File: config.mk
export PLATFORM = ihp-sg13g2
export DESIGN_NAME = pixel_word_packer
export DESIGN_NICKNAME = d
export VERILOG_FILES = /design/src/rtl/pixel_word_packer.sv
export SDC_FILE = /design/constraint.sdc
export NUM_CORES = 1
export LEC_CHECK = 0
export BUFFER_PORTS_ARGS = -buffer_cell sg13g2_buf_2
export CORE_ASPECT_RATIO = 2
export CORE_UTILIZATION = 25
export CTS_BUF_LIST = sg13g2_buf_8 sg13g2_buf_16
export DETAILED_ROUTE_END_ITERATION = 10
export PLACE_DENSITY = 0.49
export SLEW_MARGIN = 20
export SYNTH_ARGS = -nofsm -noshare
export SYNTH_HDL_FRONTEND = slang
export SYNTH_SLANG_ARGS = --single-unit
export TNS_END_PERCENT = 10
File: constraint.sdc
create_clock -name clk -period 1.47 [get_ports clk]
set_input_delay 0.294 -clock clk [delete_from_list [all_inputs] [get_ports clk]]
set_output_delay 0.294 -clock clk [all_outputs]
set_load 0.02 [all_outputs]
File: src/rtl/pixel_word_packer.sv
// Packs a one-pixel-per-beat RGB888 stream into dense 32-bit words (4 pixels -> 3 words),
// regenerating line/frame framing from counters and flagging upstream line-length mismatches.
module pixel_word_packer #(
    parameter int DST_IMG_WIDTH  = 960,
    parameter int DST_IMG_HEIGHT = 540
) (
    input  logic        clk,
    input  logic        rst_n,
    input  logic        s_axis_tvalid,
    output logic        s_axis_tready,
    input  logic [31:0] s_axis_tdata,
    input  logic        s_axis_tlast,
    output logic        m_axis_tvalid,
    input  logic        m_axis_tready,
    output logic [31:0] m_axis_tdata,
    output logic [3:0]  m_axis_tkeep,
    output logic [3:0]  m_axis_tstrb,
    output logic        m_axis_tlast,
    output logic        m_axis_tuser,
    output logic        err_line_len,
    output logic        frame_done
);

    localparam int CW = $clog2(DST_IMG_WIDTH);
    localparam int LW = (DST_IMG_HEIGHT > 1) ? $clog2(DST_IMG_HEIGHT) : 1;
    localparam logic [CW-1:0] LAST_PIX  = CW'(DST_IMG_WIDTH - 1);
    localparam logic [LW-1:0] LAST_LINE = LW'(DST_IMG_HEIGHT - 1);

    typedef enum logic [1:0] {PH0, PH1, PH2, PH3} phase_t;

    phase_t         phase;
    phase_t         phase_next;
    logic [23:0]    res;
    logic [23:0]    res_next;
    logic [31:0]    word;
    logic [23:0]    pix;
    logic [CW-1:0]  pix_cnt;
    logic [LW-1:0]  line_cnt;
    logic           sof_pending;
    logic           eof_word;
    logic           accept;
    logic           out_fire;
    logic           at_last_pix;
    logic           line_end;
    logic           frame_end;
    logic           emit;
    logic           unused_bits;

    assign pix           = s_axis_tdata[23:0];
    assign unused_bits   = ^s_axis_tdata[31:24];
    assign s_axis_tready = ~m_axis_tvalid | m_axis_tready;
    assign accept        = s_axis_tvalid & s_axis_tready;
    assign out_fire      = m_axis_tvalid & m_axis_tready;
    assign at_last_pix   = (pix_cnt == LAST_PIX);
    assign line_end      = at_last_pix | s_axis_tlast;
    assign frame_end     = line_end & (line_cnt == LAST_LINE);
    assign emit          = (phase != PH0) | line_end;
    assign m_axis_tkeep  = 4'hF;
    assign m_axis_tstrb  = 4'hF;
    assign frame_done    = out_fire & eof_word;

    always_ff @(posedge clk or negedge rst_n) begin
        if (!rst_n) begin
            phase <= PH0;
            res   <= '0;
        end else begin
            phase <= phase_next;
            res   <= res_next;
        end
    end

    // Each pixel completes the word started by the residual bytes of the previous ones;
    // a line end always forces the packer back to phase 0 and drops leftover bytes.
    always_comb begin
        phase_next = phase;
        res_next   = res;
        word       = '0;
        if (accept) begin
            case (phase)
                PH0: begin
                    word       = {8'h00, pix};
                    res_next   = pix;
                    phase_next = PH1;
                end
                PH1: begin
                    word       = {pix[7:0], res};
                    res_next   = {res[23:16], pix[23:8]};
                    phase_next = PH2;
                end
                PH2: begin
                    word       = {pix[15:0], res[15:0]};
                    res_next   = {res[23:8], pix[23:16]};
                    phase_next = PH3;
                end
                default: begin
                    word       = {pix, res[7:0]};
                    phase_next = PH0;
                end
            endcase
            if (line_end) begin
                phase_next = PH0;
            end
        end
    end

    always_ff @(posedge clk or negedge rst_n) begin
        if (!rst_n) begin
            pix_cnt      <= '0;
            line_cnt     <= '0;
            err_line_len <= 1'b0;
        end else if (accept) begin
            if (line_end) begin
                pix_cnt  <= '0;
                line_cnt <= frame_end ? '0 : line_cnt + 1'b1;
                if (s_axis_tlast != at_last_pix) begin
                    err_line_len <= 1'b1;
                end
            end else begin
                pix_cnt <= pix_cnt + 1'b1;
            end
        end
    end

    // Output register: loading a new word and handing off the old one may coincide,
    // which keeps the stream bubble-free.
    always_ff @(posedge clk or negedge rst_n) begin
        if (!rst_n) begin
            m_axis_tvalid <= 1'b0;
            m_axis_tdata  <= '0;
            m_axis_tlast  <= 1'b0;
            m_axis_tuser  <= 1'b0;
            eof_word      <= 1'b0;
            sof_pending   <= 1'b1;
        end else if (accept && emit) begin
            m_axis_tvalid <= 1'b1;
            m_axis_tdata  <= word;
            m_axis_tlast  <= line_end;
            m_axis_tuser  <= sof_pending;
            eof_word      <= frame_end;
            sof_pending   <= frame_end;
        end else if (out_fire) begin
            m_axis_tvalid <= 1'b0;
        end
    end

endmodule

## After elaboration in Yosys (flattened, before gate mapping)

Cells that the tools add are included.

- Add/sub/neg operators: 2
- Equality and inequality tests: 5
- Muxes and demuxes: 9
- Bitwise gates (word level): 10
- Reduce and logical (&&, ||, !) cells: 11

Operator list:

| operator | count |
|---|---|
| $pmux 32 s3 | 1 |
| $pmux 24 s3 | 1 |
| $mux 32 | 1 |
| $add 10x1->10 const B | 2 |
| $eq 10x10->1 const B | 2 |
| $mux 10 | 2 |
| $pmux 2 s3 | 1 |
| $reduce_and 3->1 | 2 |
| $reduce_bool 2->1 | 3 |
| $and 1x1->1 | 4 |
| $reduce_and 2->1 | 2 |
| $reduce_and 4->1 | 1 |
| $not 1->1 | 3 |
| $or 1x1->1 | 3 |
| $reduce_bool 3->1 | 1 |
| $eq 2x1->1 const B | 1 |
| $eq 2x2->1 const B | 1 |
| $logic_not 2->1 | 1 |
| $mux 1 | 2 |
| $mux 2 | 1 |
| $logic_and 1x1->1 | 1 |
| $ne 1x1->1 | 1 |

- Flip-flop bits (word level): 84
- Input bits: 37
- Output and inout port bits: 46
- Logic and storage cells: 50

## Logic depth before layout (Yosys ltp)

Gate-level depths: netlist of the first run.

- Word-level depth: 5
- Depth in mapped cells: 10
- Gate-level depth less buffers: 5

## Worst setup path after synthesis of the first run

No wires, ideal clock.

- Path type: input port to flip-flop
- Start point: input m_axis_tready
- End point: register m_axis_tdata[16]
- Setup time: 0.122 ns
- Arrival time: 1.128 ns
- Required time: 1.348 ns
- Setup slack: 0.220 ns
- Cell stages on the path: 7
- Buffers on the path: 3
- Cell sequence: nand2b_1 and2_1 buf_1 o21ai_1 buf_4 buf_8 mux2_1

- Cells in the longest elaborated chain, start to end: 3
- Elaborated cells between the ends (all ways): 4
- Those cells by class: 1 x mux; 2 x bitwise; 1 x reduce/logical

Ends and longest elaborated chain:

| item | line | source |
|---|---|---|
| start: declaration | 14 | `input logic m_axis_tready,` |
| $or 1x1->1 (*) | 51 | `assign s_axis_tready = ~m_axis_tvalid \| m_axis_tready;` |
| $and 1x1->1 (*) | 52 | `assign accept = s_axis_tvalid & s_axis_tready;` |
| $mux 32 or $logic_and 1x1->1 (tied branches) | 78, 134 |  |
| end signal: assignment | 136 | `m_axis_tdata <= word;` |
| end: declaration | 15 | `output logic [31:0] m_axis_tdata,` |

Every way passes the cells marked *; elsewhere a longest branch is shown, timed or not.
A chain may end at the register's enable or synchronous reset.

## Worst setup path in the final report of the first run

- Start point: register pix_cnt[1]
- End point: register m_axis_tdata[31]

- Cells in the longest elaborated chain, start to end: 4

Ends and longest elaborated chain:

| item | line | source |
|---|---|---|
| start: declaration | 37 | `logic [CW-1:0] pix_cnt;` |
| start signal: assignment | 119 | `pix_cnt <= pix_cnt + 1'b1;` |
| $eq 10x10->1 | 54 | `assign at_last_pix = (pix_cnt == LAST_PIX);` |
| $or 1x1->1 | 55 | `assign line_end = at_last_pix \| s_axis_tlast;` |
| $or 1x1->1 | 57 | `assign emit = (phase != PH0) \| line_end;` |
| $logic_and 1x1->1 | 134 | `end else if (accept && emit) begin` |

Every way passes these cells.

==> impl_metrics.toml, run 1 <==
[timing]
clock_skew_ps = 7.64
slew_violations = 0
period_needed_ps = 1330
rsz0062_at_grt = "no"
fin_crit_sh_pct = 90.4
hold_slack_ps = 221
drv_fanout = 1
final.setup.tns_ps = 0
relSlewSlack_pct = 86.7
report.final.hold_viol_count = 0
fmax_mhz = 752
setup_ws_ps = 141
worst_pin_slew_ps = 333
finalSetupViolCount = 0

[worst_setup_path]
max_stage_delay_ps = 240
path_delay_family = "simple AND/OR/NAND/NOR gates"
path_cells = "and3_1 -> and4_1 -> o21ai_1 -> buf_8 -> buf_8 -> buf_1 -> o21ai_1"
slowest_stage = "and4_1"
end_kind = "flip-flop"
required_ps = 1640
start_kind = "flip-flop"
cp_num_buf_inv = 3
path_max_fanout = 8
arrival_ps = 1500
path_class = "flip-flop to flip-flop"
reg2reg_slack_ps = 140

[detailed_routing]
route.vias.total = 3637
drc = 0
wl_per_cell_um = 29.3
drt-initial-drc-count = 207
viasPerCell = 6.27
drtPass1Iterations = 4
drt_wl_total_um = 17000
ant_nets = 0

[place]
dpl_worst_slack_ps = 99.7
hpwl_um = 13700
place.gp.congestion = 0.487
io_buffers = 66
placed_cell_area_um2 = 8970

[layout]
drive_above_1_share_pct = 16.7
multi_input_area_um2 = 3570
regArea_um2 = 4120
diodes = 0
fin_util_pct = 30.3
num-fill-cells = 2176
final_cell_area_um2 = 9790
area_growth_syn_to_layout_pct = 19.1
final_nets = 607

[yosys]
synth_top_area_cell = "dfrbpq_1"
synth.distinct_cells = 30
syn_inst = 460
syn_area_um2 = 8220
yosysWarnings = 1
synthTopCellsByArea = "dfrbpq_1 (50%), mux2_1 (11%), o21ai_1 (7.3%), nand2_1 (5.4%), mux4_1 (3.7%)"
yosysMostFrequentCell = "dfrbpq_1"
synth_common_cells = "dfrbpq_1 (84), o21ai_1 (66), nand2_1 (61)"
synth_top_area_share_pct = 50.1
yosysSeqAreaShare_pct = 50.1
ys.flop_type = "dfrbpq_1"
postSynthAreaPerCell_um2 = 17.9
ys_seq_elements = 84

[cts]
clock-sinks = 84
postCtsHoldBufs = 0
cts_max_path_buffers = 2
cts_resized = 0
clk_latency_ps = 300
htree_num_levels = 4
cts-root-buf = "buf_8"
cts-buffers-inserted = 17
path_clk_slew_ps = 30
cts_setup_buffers = 0
cts_tree = "done"

[global_routing]
grt_overflow = 0
grt_pass1_vias = 3638
grt_antenna_before_repair = 0
grt.total_usage_pct = 4.99
grt_pass1_wl_um = 26100
grt_max_degree = 17

[floorplan]
top_level_ports = 83
die_w_um = 163
fp.dieH_um = 291
initial_core_util_pct = 25.4
dieArea_um2 = 47600
num_rows = 67
n_tap_cell = 0
core_area_um2 = 32300

[pwr]
powerDensity_nw_per_um2 = 991
peakVddDrop_uv = 24100
leakage_nw = 1460

[job]
maxCapViolations = 0

[min_path]
hold_path_class = "input port to flip-flop"

[outcome]
violations = "max-fanout violations"
status = "finished, violations left"
-- routing by layer --
| layer | global-route usage, % | vias to the layer above | wire, µm |
|---|---|---|---|
| Metal5 | 0 | - | 12 |
| Metal4 | 0 | 2 | 515 |
| Metal3 | 7.13 | 81 | 6910 |
| Metal2 | 13.4 | 1664 | 9580 |
| Metal1 | - | 1890 | - |
-- kinds of logic (layout without fill, tap and decap cells) --
group                     Yosys count  count (layout)  share of synthesized area [%]
and+or+nand+nor                   147             147                           15.1
AOI/OAI and AO/OA                 102             102                           11.5
DFF                                84              84                           50.1
muxes                              59              59                           15.0
buffers and inverters              57             170                           6.40
xor gates and xnor gates           10              10                           1.77
other                               1               8                         0.0883
-- through the flow --
step	total power, mW	cells
3_3_place_gp	7.31	551
2_1_floorplan	6.47	467
5_1_grt	10.2	580
6_report	9.70	580
3_5_place_dp	7.36	551
4_1_cts	9.82	580
-- worst paths after layout --
check,start,end,cells past startpoint
worst max-delay path,pix_cnt[1]$_DFFE_PN0P_,m_axis_tdata[31]$_DFFE_PN0P_,7
worst min-delay path,s_axis_tdata[17],res[17]$_DFFE_PN0P_,2
worst max register to register,pix_cnt[1]$_DFFE_PN0P_,m_axis_tdata[31]$_DFFE_PN0P_,7
worst min register to register,res[0]$_DFFE_PN0P_,res[0]$_DFFE_PN0P_,2
max in group asynchronous,rst_n,m_axis_tdata[15]$_DFFE_PN0P_,3
min in group asynchronous,rst_n,m_axis_tdata[28]$_DFFE_PN0P_,1
-- layout make-up --
class / instances / area share (%)
Timing Repair Buffer: 128 / 11.8
Multi-Input combinational cell: 318 / 36.5
Tie cell: 8 / 0.593
Sequential cell: 84 / 42.0
Inverter: 13 / 0.723
Clock inverter: 12 / 0.667
Clock buffer: 17 / 7.66
-- registers in the layout (all words and copies together) (netlist names) --
| register | count |
|---|---|
| m_axis_tdata | 32 |
| res | 24 |
| line_cnt | 10 |
| pix_cnt | 10 |
| phase | 2 |
| eof_word | 1 |
| err_line_len | 1 |
| m_axis_tlast | 1 |
| m_axis_tuser | 1 |
| m_axis_tvalid | 1 |
| sof_pending | 1 |
-- placed cells by master (no fill, tap or decap), types with 6 or more instances in the layout --
| cell | Yosys | final |
|---|---|---|
| dfrbpq_1 | 84 | 84 |
| buf_2 | 10 | 70 |
| o21ai_1 | 66 | 66 |
| nand2_1 | 61 | 61 |
| mux2_1 | 51 | 51 |
| buf_1 | 24 | 50 |
| a21oi_1 | 28 | 28 |
| inv_1 | 13 | 25 |
| nor2_1 | 25 | 25 |
| buf_16 | 0 | 16 |
| nand2b_1 | 11 | 11 |
| nor3_1 | 10 | 10 |
| mux4_1 | 8 | 8 |
| or2_1 | 8 | 8 |
| tiehi | 1 | 8 |
| and3_1 | 7 | 7 |
| xnor2_1 | 7 | 7 |
| and2_1 | 6 | 6 |
| nand4_1 | 6 | 6 |
| buf_8 | 5 | 6 |
-- power by group --
| group | switching [mW] | internal [mW] |
|---|---|---|
| clock | 0.760 | 1.65 |
| sequential | 0.338 | 4.30 |
| combinational | 1.36 | 1.28 |
| total | 2.46 | 7.24 |
Power figures use the tool's default switching activity.
==> run 2, diff against run 1 <==
Settings changed: PLACE_DENSITY 0.49 to 0.44.
Clock period 1.47 ns to 1.4 ns, I/O delays scaled along.
==> run 2 against run 1 <==
Net effect:
- the run still ends with max-fanout violations unresolved
- sequential share of layout area shrank 0.10 points
- clock power grew 5%
- maximum frequency grew 5.5%
- die area is the same
- sequential cell count is the same
- critical path type unchanged
==> impl_metrics.toml, run 2 (synthesized netlist as in run 1, its figures left out) <==
[detailed_routing]
drtPass1Iterations = 4
drt_wl_total_um = 17100
drt-initial-drc-count = 245
drc = 0
route.vias.total = 3615
wl_per_cell_um = 29.3
ant_nets = 0
viasPerCell = 6.19

[outcome]
violations = "max-fanout violations"
status = "finished, violations left"

[worst_setup_path]
crit_path_start = "pix_cnt[0]$_DFFE_PN0P_"
worstRegToRegCells = 6
path_max_fanout = 8
arrival_ps = 1440
start_kind = "flip-flop"
rr_endpoint = "m_axis_tdata[22]$_DFFE_PN0P_"
path_class = "flip-flop to flip-flop"
reg2reg_slack_ps = 140
reg2reg_from = "pix_cnt[0]$_DFFE_PN0P_"
required_ps = 1580
end_kind = "flip-flop"
crit_path_end = "m_axis_tdata[22]$_DFFE_PN0P_"

[timing]
fin_crit_sh_pct = 90.0
fmax_mhz = 794
slew_violations = 0
rsz0062_at_grt = "no"
relSlewSlack_pct = 87.8
clock_skew_ps = 4.87
finalSetupViolCount = 0
worst_pin_slew_ps = 306
final.setup.tns_ps = 0
report.final.hold_viol_count = 0
drv_fanout = 1
period_needed_ps = 1260

[global_routing]
grt_antenna_before_repair = 0
grt_max_degree = 17
grt_overflow = 0
grt_pass1_wl_um = 26400
grt.total_usage_pct = 5.04
grt_pass1_vias = 3747

[layout]
final_common_cell = "dfrbpq_1"
largest_reg_flops = 32
top_regs = "m_axis_tdata x32, res x24"
largest_register = "m_axis_tdata"
area_growth_syn_to_layout_pct = 19.4
final_nets = 611
drive_above_1_share_pct = 18.0
mostFrequentLayoutCells = "dfrbpq_1 (84), buf_2 (80), o21ai_1 (66), nand2_1 (61), mux2_1 (51)"
diodes = 0

[floorplan]
fp.dieH_um = 291
core_area_um2 = 32300
die_w_um = 163
dieArea_um2 = 47600
initial_core_util_pct = 25.4
top_level_ports = 83
num_rows = 67
n_tap_cell = 0

[place]
place.gp.congestion = 0.509
hpwl_um = 13700
io_buffers = 66

[job]
maxCapViolations = 0

[cts]
cts-root-buf = "buf_8"
cts_setup_buffers = 0
cts_max_path_buffers = 2
path_clk_slew_ps = 30
postCtsHoldBufs = 0
cts_tree = "done"
cts_resized = 0
cts-buffers-inserted = 17
htree_num_levels = 4
clock-sinks = 84
clk_latency_ps = 290

[pwr]
leakage_nw = 1460
powerDensity_nw_per_um2 = 1040
power_mw = 10.2
peakVddDrop_uv = 9970

[min_path]
hold_path_class = "input port to flip-flop"
## run 2: power by group
| part | total [mW] | switching [mW] | internal [mW] |
|---|---|---|---|
| Combinational | 2.81 | 1.44 | 1.38 |
| Sequential | 4.89 | 0.370 | 4.52 |
| Clock | 2.54 | 0.806 | 1.73 |
| Total | 10.2 | 2.61 | 7.63 |
## run 2: worst min-delay path by stage
stage / from / to / slack [ps] / cells after the start
finish: s_axis_tdata[19] / res[19]$_DFFE_PN0P_ / 210 / 2
CTS: s_axis_tdata[19] / res[19]$_DFFE_PN0P_ / 180 / 2
global route: s_axis_tdata[19] / res[19]$_DFFE_PN0P_ / 180 / 2
detailed placement: res[3]$_DFFE_PN0P_ / res[3]$_DFFE_PN0P_ / 280 / 2
floorplan: sof_pending$_DFFE_PN1P_ / m_axis_tuser$_DFFE_PN0P_ / 260 / 1
global placement: res[1]$_DFFE_PN0P_ / res[1]$_DFFE_PN0P_ / 270 / 2
## run 2: metal layers
layer / routed length, µm / global-route usage [%] / share of wire (%)
Metal2: 9700 / 13.2 / 57
Metal3: 7200 / 7.49 / 42
Metal4: 223 / 0 / 1.3
Metal5: 0 / 0 / 0
## run 2: critical path, stage by stage (launching register included)
cell	delay, ps
dfrbpq_1	240
and3_1	170
and4_1	220
o21ai_1	110
buf_8	110
buf_2	130
mux2_1	150
## run 2: metrics by stage
stage	instances	instance area (µm²)	setup WS (ps)	utilization, %	hold WS, ps
final	584	9810	140	30.3	206
after global routing	584	9810	38.4	30.3	179
after CTS	584	9810	129	30.3	182
after floorplan	467	8270	164	-	258
after detailed placement	555	9000	47.0	27.8	277
after global placement	555	9000	104	27.8	272
## run 2: layout make-up
| type | instances | area [µm²] |
|---|---|---|
| Clock inverter | 12 | 65.3 |
| Fill cell | 2164 | 22500 |
| Timing Repair Buffer | 132 | 1180 |
| Sequential cell | 84 | 4120 |
| Tie cell | 8 | 58.1 |
| Inverter | 13 | 70.8 |
| Multi-Input combinational cell | 318 | 3570 |
| Clock buffer | 17 | 749 |
==> run 3, diff against run 2 <==
Settings changed: RECOVER_POWER set to 50.
==> run 3 against run 2 <==
Net effect:
- the run still ends with max-fanout violations unresolved
- sequential share of layout area rose by 0.23 points
- final cell count unchanged
- global-route usage is the same
- non-clock buffer count is the same
- highest routed layer unchanged
- sequential cell count unchanged
- combinational power fell by 2%
- clock-buffer cell count stayed put
- maximum frequency is 0.36% lower
- critical path depth did not move
- routed wire length about the same
- design area is 0.55% lower
==> impl_metrics.toml, run 3 (synthesized netlist as in run 1, its figures left out) <==
[job]
maxCapViolations = 0

[worst_setup_path]
end_kind = "flip-flop"
path_class = "flip-flop to flip-flop"
cp_num_buf_inv = 2
start_kind = "flip-flop"
arrival_ps = 1440
path_max_fanout = 8
slowest_stage = "dfrbpq_1"
path_delay_family = "simple AND/OR/NAND/NOR gates"
path_cells = "and3_1 -> and4_1 -> o21ai_1 -> buf_8 -> buf_2 -> mux2_1"
required_ps = 1580
max_stage_delay_ps = 240

[cts]
htree_num_levels = 4
clock-sinks = 84
clk_latency_ps = 290
path_clk_slew_ps = 30
postCtsHoldBufs = 0
cts-buffers-inserted = 17
cts_tree = "done"
cts_resized = 0
cts_setup_buffers = 0
cts_max_path_buffers = 2
cts-root-buf = "buf_8"

[place]
io_buffers = 66
dpl_worst_slack_ps = 47.0
hpwl_um = 13700
place.gp.congestion = 0.509

[min_path]
hold_path_class = "input port to flip-flop"

[timing]
rsz0062_at_grt = "no"
slew_violations = 0
clock_skew_ps = 5.46
setup_ws_ps = 135
fmax_mhz = 791
drv_fanout = 1
final.setup.tns_ps = 0
worst_pin_slew_ps = 306
finalSetupViolCount = 0
period_needed_ps = 1260
fin_crit_sh_pct = 90.3
report.final.hold_viol_count = 0
relSlewSlack_pct = 87.8

[layout]
area_growth_syn_to_layout_pct = 18.7
largest_reg_flops = 32
mostFrequentLayoutCells = "dfrbpq_1 (84), buf_1 (73), o21ai_1 (66), nand2_1 (61), buf_2 (54)"
top_regs = "m_axis_tdata x32, res x24"
final_common_cell = "dfrbpq_1"
final_nets = 611
drive_above_1_share_pct = 13.4
largest_register = "m_axis_tdata"
diodes = 0

[detailed_routing]
drtPass1Iterations = 4
drc = 0
dr_wl_metal4_um = 265
ant_nets = 0
drt-initial-drc-count = 250
highest_layer = "Metal4"
metal2_length_um = 9650
wl_per_cell_um = 29.3
drt_wl_total_um = 17100
route.vias.total = 3616
metal3_length_um = 7200
viasPerCell = 6.19

[floorplan]
fp.dieH_um = 291
core_area_um2 = 32300
dieArea_um2 = 47600
n_tap_cell = 0
top_level_ports = 83
num_rows = 67
die_w_um = 163
initial_core_util_pct = 25.4

[global_routing]
grt_pass1_vias = 3747
grt_overflow = 0
grt_pass1_wl_um = 26400
grt_max_degree = 17
grt_antenna_before_repair = 0
grt.total_usage_pct = 5.04

[pwr]
peakVddDrop_uv = 9970
power_switching_mw = 2.61
intPower_mw = 7.57
leakage_nw = 1460
combPwrFrac_pct = 27.1
seqPwrFrac_pct = 47.9
swShare_pct = 25.6
powerDensity_nw_per_um2 = 1040
power_frac_clock_pct = 25.0

[outcome]
status = "finished, violations left"
violations = "max-fanout violations"
[run 3: final cells by class]
type                            count  area (µm²)
Clock buffer                       17         749
Timing Repair Buffer              132        1130
Clock inverter                     12        65.3
Inverter                           13        70.8
Fill cell                        2177       22600
Tie cell                            8        58.1
Sequential cell                    84        4120
Multi-Input combinational cell    318        3570
[run 3: metrics by stage]
| stage | instance area (µm²) | power (mW) | hold slack, ps | util [%] | instances |
|---|---|---|---|---|---|
| 6_report | 9760 | 10.2 | 206 | 30.2 | 584 |
| 3_3_place_gp | 9000 | 7.72 | 272 | 27.8 | 555 |
| 2_1_floorplan | 8270 | 6.79 | 258 | - | 467 |
| 4_1_cts | 9810 | 10.4 | 182 | 30.3 | 584 |
| 5_1_grt | 9760 | 10.7 | 179 | 30.2 | 584 |
| 3_5_place_dp | 9000 | 7.77 | 277 | 27.8 | 555 |
[run 3: path summary, 6_finish.rpt]
| kind | from | to | slack [ps] | cells after the start |
|---|---|---|---|---|
| setup reg to reg | pix_cnt[0]$_DFFE_PN0P_ | m_axis_tdata[22]$_DFFE_PN0P_ | 140 | 6 |
| setup / recovery | pix_cnt[0]$_DFFE_PN0P_ | m_axis_tdata[22]$_DFFE_PN0P_ | 140 | 6 |
| min in group asynchronous | rst_n | res[14]$_DFFE_PN0P_ | 380 | 1 |
| hold / removal | s_axis_tdata[21] | res[21]$_DFFE_PN0P_ | 210 | 2 |
| hold reg to reg | sof_pending$_DFFE_PN1P_ | m_axis_tuser$_DFFE_PN0P_ | 280 | 1 |
| max in group asynchronous | rst_n | m_axis_tdata[19]$_DFFE_PN0P_ | 480 | 3 |
[run 3: power groups by stage]
stage	Combinational, mW	Sequential, mW	Clock (mW)
3_3_place_gp	2.81	4.91	0
2_1_floorplan	1.72	5.07	0
6_report	2.76	4.88	2.54
4_1_cts	2.86	4.91	2.60
5_1_grt	3.05	4.98	2.70
3_5_place_dp	2.85	4.93	0
[run 3: metal layers]
metal	vias to the layer above	GRT usage (%)
Metal1	1889	-
Metal2	1672	13.2
Metal3	55	7.49
Metal4	0	0
Metal5	-	0
